===== config.mk =====
export PLATFORM = asap7
export DESIGN_NAME = draw_bounding_box
export DESIGN_NICKNAME = d
export VERILOG_FILES = /design/src/rtl/bbox_pkg.sv /design/src/rtl/draw_bounding_box_span_counter.sv /design/src/rtl/draw_bounding_box.sv
export SDC_FILE = /design/constraint.sdc
export NUM_CORES = 1
export LEC_CHECK = 0
export ABC_AREA = 1
export BUFFER_PORTS_ARGS = -buffer_cell BUFx2_ASAP7_75t_R
export CORE_MARGIN = 1
export CORE_UTILIZATION = 50
export CORNER = TC
export CTS_BUF_LIST = BUFx2_ASAP7_75t_R BUFx4_ASAP7_75t_R BUFx8_ASAP7_75t_R
export DETAILED_ROUTE_END_ITERATION = 10
export PLACE_DENSITY = 0.71
export SLEW_MARGIN = 5
export SYNTH_ARGS = -nofsm -noshare
export SYNTH_HDL_FRONTEND = slang
export SYNTH_SLANG_ARGS = --single-unit

===== constraint.sdc =====
# times in ps, capacitances in fF
create_clock -name clk -period 621 [get_ports clk]
set_clock_uncertainty 20 [all_clocks]
set_input_delay 93.15 -clock clk [delete_from_list [all_inputs] [get_ports clk]]
set_output_delay 93.15 -clock clk [all_outputs]
set_load 10 [all_outputs]

===== src/rtl/bbox_pkg.sv =====
// Shared constants and state encoding for the bounding-box outline drawer.
package bbox_pkg;

    // Screen coordinate and colour widths (160x120 display).
    localparam int BBOX_XSZ   = 8;
    localparam int BBOX_YSZ   = 7;
    localparam int BBOX_COLSZ = 3;

    // Colour driven on every plotted outline pixel.
    localparam logic [BBOX_COLSZ-1:0] BBOX_COLOUR = 3'b100;

    // Drawing sequence. The eighth 3-bit code is unused and recovers to IDLE.
    typedef enum logic [2:0] {
        ST_IDLE   = 3'd0,
        ST_LATCH  = 3'd1,
        ST_TOP    = 3'd2,
        ST_BOTTOM = 3'd3,
        ST_LEFT   = 3'd4,
        ST_RIGHT  = 3'd5,
        ST_DONE   = 3'd6
    } state_t;

endpackage


===== src/rtl/draw_bounding_box_span_counter.sv =====
// Loadable up-counter that walks one outline segment and flags its last value.
module span_counter #(
    parameter int W = 8
) (
    input  logic         clk,
    input  logic         rst,
    input  logic         i_load,
    input  logic [W-1:0] i_start,
    input  logic         i_en,
    input  logic [W-1:0] i_end,
    output logic [W-1:0] o_count,
    output logic         o_last
);

    logic [W-1:0] r_count;

    // Count register: a load starts a new segment and takes priority over stepping.
    always_ff @(posedge clk or posedge rst) begin
        // NOTE: sequential state uses non-blocking assignments so every register
        // samples the pre-edge values, independent of block ordering.
        if (rst) begin
            r_count <= '0;
        end else if (i_load) begin
            r_count <= i_start;
        end else if (i_en) begin
            r_count <= r_count + W'(1);
        end
    end

    // Equality end test: a segment ending at the top of the range never wraps.
    assign o_last  = (r_count == i_end);
    assign o_count = r_count;

endmodule


===== src/rtl/draw_bounding_box.sv =====
// Waits for both edge-search results, latches the bounds and streams the
// rectangle outline as one pixel write per cycle, then pulses done.
module draw_bounding_box
    import bbox_pkg::*;
#(
    parameter int                 XSZ        = BBOX_XSZ,
    parameter int                 YSZ        = BBOX_YSZ,
    parameter int                 COLSZ      = BBOX_COLSZ,
    parameter logic [COLSZ-1:0]   BOX_COLOUR = COLSZ'(BBOX_COLOUR)
) (
    input  logic             clk,
    input  logic             reset,
    input  logic             leftFound,
    input  logic             rightFound,
    input  logic [XSZ-1:0]   mostLeft,
    input  logic [XSZ-1:0]   mostRight,
    input  logic [YSZ-1:0]   mostTop,
    input  logic [YSZ-1:0]   mostBottom,
    output logic [XSZ-1:0]   x_out,
    output logic [YSZ-1:0]   y_out,
    output logic [COLSZ-1:0] colour,
    output logic             plot,
    output logic             busy,
    output logic             done
);

    state_t r_state, w_next_state;

    logic             r_l_seen, r_r_seen;
    logic [XSZ-1:0]   r_left, r_right;
    logic [YSZ-1:0]   r_top, r_bottom;
    logic             r_plot, r_busy, r_done;
    logic [COLSZ-1:0] r_colour;

    logic             w_state_busy;
    logic             w_l_ready, w_r_ready;
    logic [YSZ-1:0]   w_height, w_y_end, w_top_p1;
    logic             w_tall;
    logic             w_next_draw, w_next_busy;

    logic             w_x_load, w_x_en, w_x_last;
    logic [XSZ-1:0]   w_x_start, w_x_count;
    logic             w_y_load, w_y_en, w_y_last;
    logic [YSZ-1:0]   w_y_start, w_y_count;

    // Found pulses are only accepted outside the LATCH..RIGHT window.
    assign w_state_busy = (r_state inside {ST_LATCH, ST_TOP, ST_BOTTOM, ST_LEFT, ST_RIGHT});
    assign w_l_ready    = r_l_seen | (leftFound  & ~w_state_busy);
    assign w_r_ready    = r_r_seen | (rightFound & ~w_state_busy);

    // Vertical segment geometry; only used once T<=B has been established.
    assign w_height = r_bottom - r_top;
    assign w_tall   = (w_height >= YSZ'(2));
    assign w_top_p1 = r_top + YSZ'(1);
    assign w_y_end  = r_bottom - YSZ'(1);

    // Sticky found flags: cleared when the bounds are taken, otherwise set by pulses.
    always_ff @(posedge clk or posedge reset) begin
        if (reset) begin
            r_l_seen <= 1'b0;
            r_r_seen <= 1'b0;
        end else if (r_state == ST_LATCH) begin
            r_l_seen <= 1'b0;
            r_r_seen <= 1'b0;
        end else begin
            if (leftFound  && !w_state_busy) r_l_seen <= 1'b1;
            if (rightFound && !w_state_busy) r_r_seen <= 1'b1;
        end
    end

    // Bound latches, captured once per box in LATCH.
    always_ff @(posedge clk or posedge reset) begin
        if (reset) begin
            r_left   <= '0;
            r_right  <= '0;
            r_top    <= '0;
            r_bottom <= '0;
        end else if (r_state == ST_LATCH) begin
            r_left   <= mostLeft;
            r_right  <= mostRight;
            r_top    <= mostTop;
            r_bottom <= mostBottom;
        end
    end

    // State register.
    always_ff @(posedge clk or posedge reset) begin
        if (reset) r_state <= ST_IDLE;
        else       r_state <= w_next_state;
    end

    // Next-state and counter control; each segment hands over on its last pixel.
    always_comb begin
        // NOTE: every signal gets a default first so no path leaves one unassigned,
        // which would otherwise infer a latch.
        w_next_state = r_state;
        w_x_load     = 1'b0;
        w_x_start    = r_left;
        w_x_en       = 1'b0;
        w_y_load     = 1'b0;
        w_y_start    = w_top_p1;
        w_y_en       = 1'b0;

        case (r_state)
            ST_IDLE: begin
                if (w_l_ready && w_r_ready) w_next_state = ST_LATCH;
            end
            ST_LATCH: begin
                // Bounds are taken from the inputs here as the latches load on this edge.
                if ((mostLeft > mostRight) || (mostTop > mostBottom)) begin
                    w_next_state = ST_DONE;
                end else begin
                    w_next_state = ST_TOP;
                    w_x_load     = 1'b1;
                    w_x_start    = mostLeft;
                    w_y_load     = 1'b1;
                    w_y_start    = mostTop;
                end
            end
            ST_TOP: begin
                w_x_en = 1'b1;
                if (w_x_last) begin
                    if (r_bottom != r_top) begin
                        w_next_state = ST_BOTTOM;
                        w_x_load     = 1'b1;
                        w_x_start    = r_left;
                        w_y_load     = 1'b1;
                        w_y_start    = r_bottom;
                    end else begin
                        w_next_state = ST_DONE;
                    end
                end
            end
            ST_BOTTOM: begin
                w_x_en = 1'b1;
                if (w_x_last) begin
                    if (w_tall) begin
                        w_next_state = ST_LEFT;
                        w_x_load     = 1'b1;
                        w_x_start    = r_left;
                        w_y_load     = 1'b1;
                        w_y_start    = w_top_p1;
                    end else begin
                        w_next_state = ST_DONE;
                    end
                end
            end
            ST_LEFT: begin
                w_y_en = 1'b1;
                if (w_y_last) begin
                    if (r_left != r_right) begin
                        w_next_state = ST_RIGHT;
                        w_x_load     = 1'b1;
                        w_x_start    = r_right;
                        w_y_load     = 1'b1;
                        w_y_start    = w_top_p1;
                    end else begin
                        w_next_state = ST_DONE;
                    end
                end
            end
            ST_RIGHT: begin
                w_y_en = 1'b1;
                if (w_y_last) w_next_state = ST_DONE;
            end
            ST_DONE: begin
                w_next_state = ST_IDLE;
            end
            default: begin
                w_next_state = ST_IDLE;
            end
        endcase
    end

    assign w_next_draw = (w_next_state inside {ST_TOP, ST_BOTTOM, ST_LEFT, ST_RIGHT});
    assign w_next_busy = w_next_draw | (w_next_state == ST_LATCH);

    // Output strobes registered from the next state so they align with the counters.
    always_ff @(posedge clk or posedge reset) begin
        if (reset) begin
            r_plot   <= 1'b0;
            r_colour <= '0;
            r_busy   <= 1'b0;
            r_done   <= 1'b0;
        end else begin
            r_plot   <= w_next_draw;
            r_colour <= w_next_draw ? BOX_COLOUR : '0;
            r_busy   <= w_next_busy;
            r_done   <= (w_next_state == ST_DONE);
        end
    end

    // Horizontal position, reused by TOP, BOTTOM and the column select of LEFT/RIGHT.
    span_counter #(.W(XSZ)) u_x_cnt (
        .clk     (clk),
        .rst     (reset),
        .i_load  (w_x_load),
        .i_start (w_x_start),
        .i_en    (w_x_en),
        .i_end   (r_right),
        .o_count (w_x_count),
        .o_last  (w_x_last)
    );

    // Vertical position, reused by the row select of TOP/BOTTOM and LEFT, RIGHT.
    span_counter #(.W(YSZ)) u_y_cnt (
        .clk     (clk),
        .rst     (reset),
        .i_load  (w_y_load),
        .i_start (w_y_start),
        .i_en    (w_y_en),
        .i_end   (w_y_end),
        .o_count (w_y_count),
        .o_last  (w_y_last)
    );

    assign x_out  = w_x_count;
    assign y_out  = w_y_count;
    assign colour = r_colour;
    assign plot   = r_plot;
    assign busy   = r_busy;
    assign done   = r_done;

endmodule

==> results.json <==
{
  "cellInternalPower_uw": 472,
  "wire_length_of_the_first_global_routing_pass_um": 2370,
  "pwr_density_cell_mw_per_mm2": 11900,
  "final_setup_fails": 0,
  "synth.yosys.warnings": 1,
  "final_hold_viol_count": 0,
  "cts-hold-fix-buffers": 0,
  "comb_power_share_pct": 68.4,
  "fmax_mhz": 1910,
  "vias": 5194,
  "start_util_pct": 50.7,
  "detail_route.wirelength.m2_um": 630,
  "setup-tns-final_ps": 0,
  "postSynth.asyncResetShare_pct": 100,
  "status": "finished clean",
  "place.port_buffers": 52,
  "cts.sink_count": 53,
  "routed_wl_um": 1460,
  "start_kind": "register",
  "synth.top_cells.by_area": "DFFASRHQNx1 (27%), NOR2x1 (12%), OAI21x1 (8.4%), NAND2x1 (5.1%), INVx1 (4.7%)",
  "grt_max_degree": 67,
  "groute.usage.overall_pct": 8.94,
  "drv.max_cap_violation_count": 0,
  "postCtsResizedCells": 0,
  "syn-cell-area_um2": 75.1,
  "htree_levels": 2,
  "vdd.ir_drop.worst_v": 0.00265,
  "die-width_um": 14.3,
  "tritoncts": "built",
  "final_core_util_pct": 55.8,
  "clock_latency_ps": 64,
  "routed-wl-m3_um": 681,
  "yosysSeqAreaShare_pct": 26.7,
  "dieArea_um2": 203,
  "power_switching_share_pct": 51.9,
  "remaining_drcs": 0,
  "timing.slew.headroom_pct": 20.9,
  "placeableCoreArea_um2": 148,
  "routed_wire_length_per_instance_um": 1.87,
  "design.portCount": 55,
  "cts.clk_slew.worst_paths_ps": 32,
  "holdWs_ps": 26.2,
  "synth_top_flop_cell": "DFFASRHQNx1",
  "viasPerCell": 6.64,
  "period_share_pct": 84.4,
  "dp_hpwl_um": 1160,
  "drtAntennaViolNets": 0,
  "seqPwrFrac_pct": 25.8,
  "critPathRequiredTime_ps": 646,
  "cp.arrival_ps": 549,
  "worst_setup_path_end_kind": "register",
  "synthCells": 602,
  "switchingPower_uw": 511,
  "first_global_vias": 4847,
  "detailed_place.area_um2": 81.8,
  "hold_class": "input port to register",
  "timing_worst_slew_pin_value_ps": 253,
  "clk_path_buf_depth": 2,
  "synth_commonest_cells": "NOR2x1 (99), INVx1 (80), OAI21x1 (54)",
  "cts_post_setup_buffers_inserted": 0,
  "yosys_register_bits": 53,
  "gpl.final_weighted_congestion": 0.567,
  "floorplan.rows": 45,
  "crit_type": "register to register",
  "clock_power_share_pct": 5.8,
  "flow.area_growth_from_synthesis_pct": 10.0,
  "synth_largest_type_area_fraction_pct": 26.7,
  "syn_area_per_cell_um2": 0.125,
  "drt_pass1_iterations": 6,
  "die_y_um": 14.3,
  "critical_path.max_fanout": 19,
  "fin_area_um2": 82.7,
  "synth_largest_area_cell": "DFFASRHQNx1",
  "num-nets-final": 726,
  "cts_inserted_buffers": 5,
  "antennaDiodeCount": 0,
  "max_slew_violation_count": 0,
  "grt_ovf": 0,
  "share_of_post_route_cells_with_drive_strength_above_1_pct": 23.0,
  "layout_min_cycle_time_ps": 524,
  "yosys.cell_types.count": 34,
  "clk_root_buffer_cell": "BUFx4",
  "p_leak_uw": 0.0537,
  "wl_m4_um": 114,
  "drt_first_iter_violations": 67,
  "synth.most_common_cell": "NOR2x1",
  "unrepaired_setup_endpoints_after_global_routing": "no"
}
==> layout by cell type (no fill, tap or decap), types with 22 or more instances in the layout <==
| master | n |
|---|---|
| NOR2x1 | 99 |
| INVx1 | 79 |
| OAI21x1 | 54 |
| DFFASRHQNx1 | 53 |
| TIEHIx1 | 53 |
| BUFx2 | 52 |
| NAND2x1 | 44 |
| AO21x1 | 39 |
| AOI21x1 | 23 |
| AND2x2 | 22 |
==> final timing paths <==
check                                               startpoint                              to  slack, ps  cells past startpoint
worst max-delay path                   r_bottom[1]$_DFFE_PP0P_  u_x_cnt.o_count[4]$_DFFE_PP0P_         97                     10
worst min-delay path                              mostRight[0]          r_right[0]$_DFFE_PP0P_         26                      2
worst max register to register         r_bottom[1]$_DFFE_PP0P_  u_x_cnt.o_count[4]$_DFFE_PP0P_         97                     10
worst min register to register  u_x_cnt.o_count[3]$_DFFE_PP0P_  u_x_cnt.o_count[3]$_DFFE_PP0P_         57                      2
max in group asynchronous                                reset  u_x_cnt.o_count[5]$_DFFE_PP0P_        467                      2
min in group asynchronous                                reset            r_top[2]$_DFFE_PP0P_         61                      2
==> metal layers <==
metal / global-route usage, % / share of wire (%) / vias to the layer above
M7: 0 / 0 / -
M1: - / - / 2026
M2: 22.6 / 43 / 2880
M3: 16.8 / 47 / 252
M4: 2.26 / 7.8 / 36
M6: 0 / 0 / 0
M5: 1.99 / 2.3 / 0
==> state kept, by name (all words and copies together) (netlist names) <==
| signal | count |
|---|---|
| busy | 1 |
| colour | 1 |
| done | 1 |
| r_bottom | 7 |
| r_l_seen | 1 |
| r_left | 8 |
| r_r_seen | 1 |
| r_right | 8 |
| r_state | 3 |
| r_top | 7 |
| u_x_cnt.o_count | 8 |
| u_y_cnt.o_count | 7 |
==> worst max-delay path, stage by stage, from the launching register on <==
cell,delay (ps)
DFFASRHQNx1,106
NAND3x1,60
NOR2x1,28
OAI21x1,18
NAND2x1,13
NOR3x1,23
NAND3x1,25
OAI21x1,65
NOR2x2,83
AND2x2,43
OAI21x1,13
==> through the flow <==
stage / setup WS (ps) / cells / total power, uW
6_report: 96.7 / 782 / 983
5_1_grt: 78.3 / 782 / 1020
4_1_cts: 98.9 / 782 / 984
3_5_place_dp: 75.5 / 774 / 928
3_3_place_gp: 86.6 / 774 / 920
2_1_floorplan: 180 / 655 / 862
==> power groups by stage <==
stage / combinational, uW / sequential, uW / clock (uW)
floorplan: 639 / 223 / 0
global placement: 665 / 256 / 0
detailed placement: 671 / 256 / 0
CTS: 673 / 253 / 57.7
global route: 702 / 258 / 60.5
finish: 672 / 254 / 57.3
==> area by class of cell <==
type | instances | area [um^2]
clock inverter | 3 | 0.321
tie | 55 | 2.41
clock buffer | 5 | 0.510
sequential | 53 | 20.1
timing repair buffer | 55 | 4.05
tap | 90 | 2.62
inverter | 88 | 4.01
multi-input combinational | 433 | 48.7
fill | 819 | 65.6
==> kinds of logic (layout without fill, tap and decap cells) <==
logic type | count (synthesis) | after routing | synth area share, %
flops | 53 | 53 | 26.7
fa+ha+maj | 1 | 1 | 0.272
other cells | 2 | 55 | 0.116
xor+xnor | 51 | 51 | 11.1
compound gates | 147 | 147 | 22.2
buf+inv | 114 | 151 | 8.40
simple gates | 234 | 234 | 31.2
(Power assumes the default switching activity.)
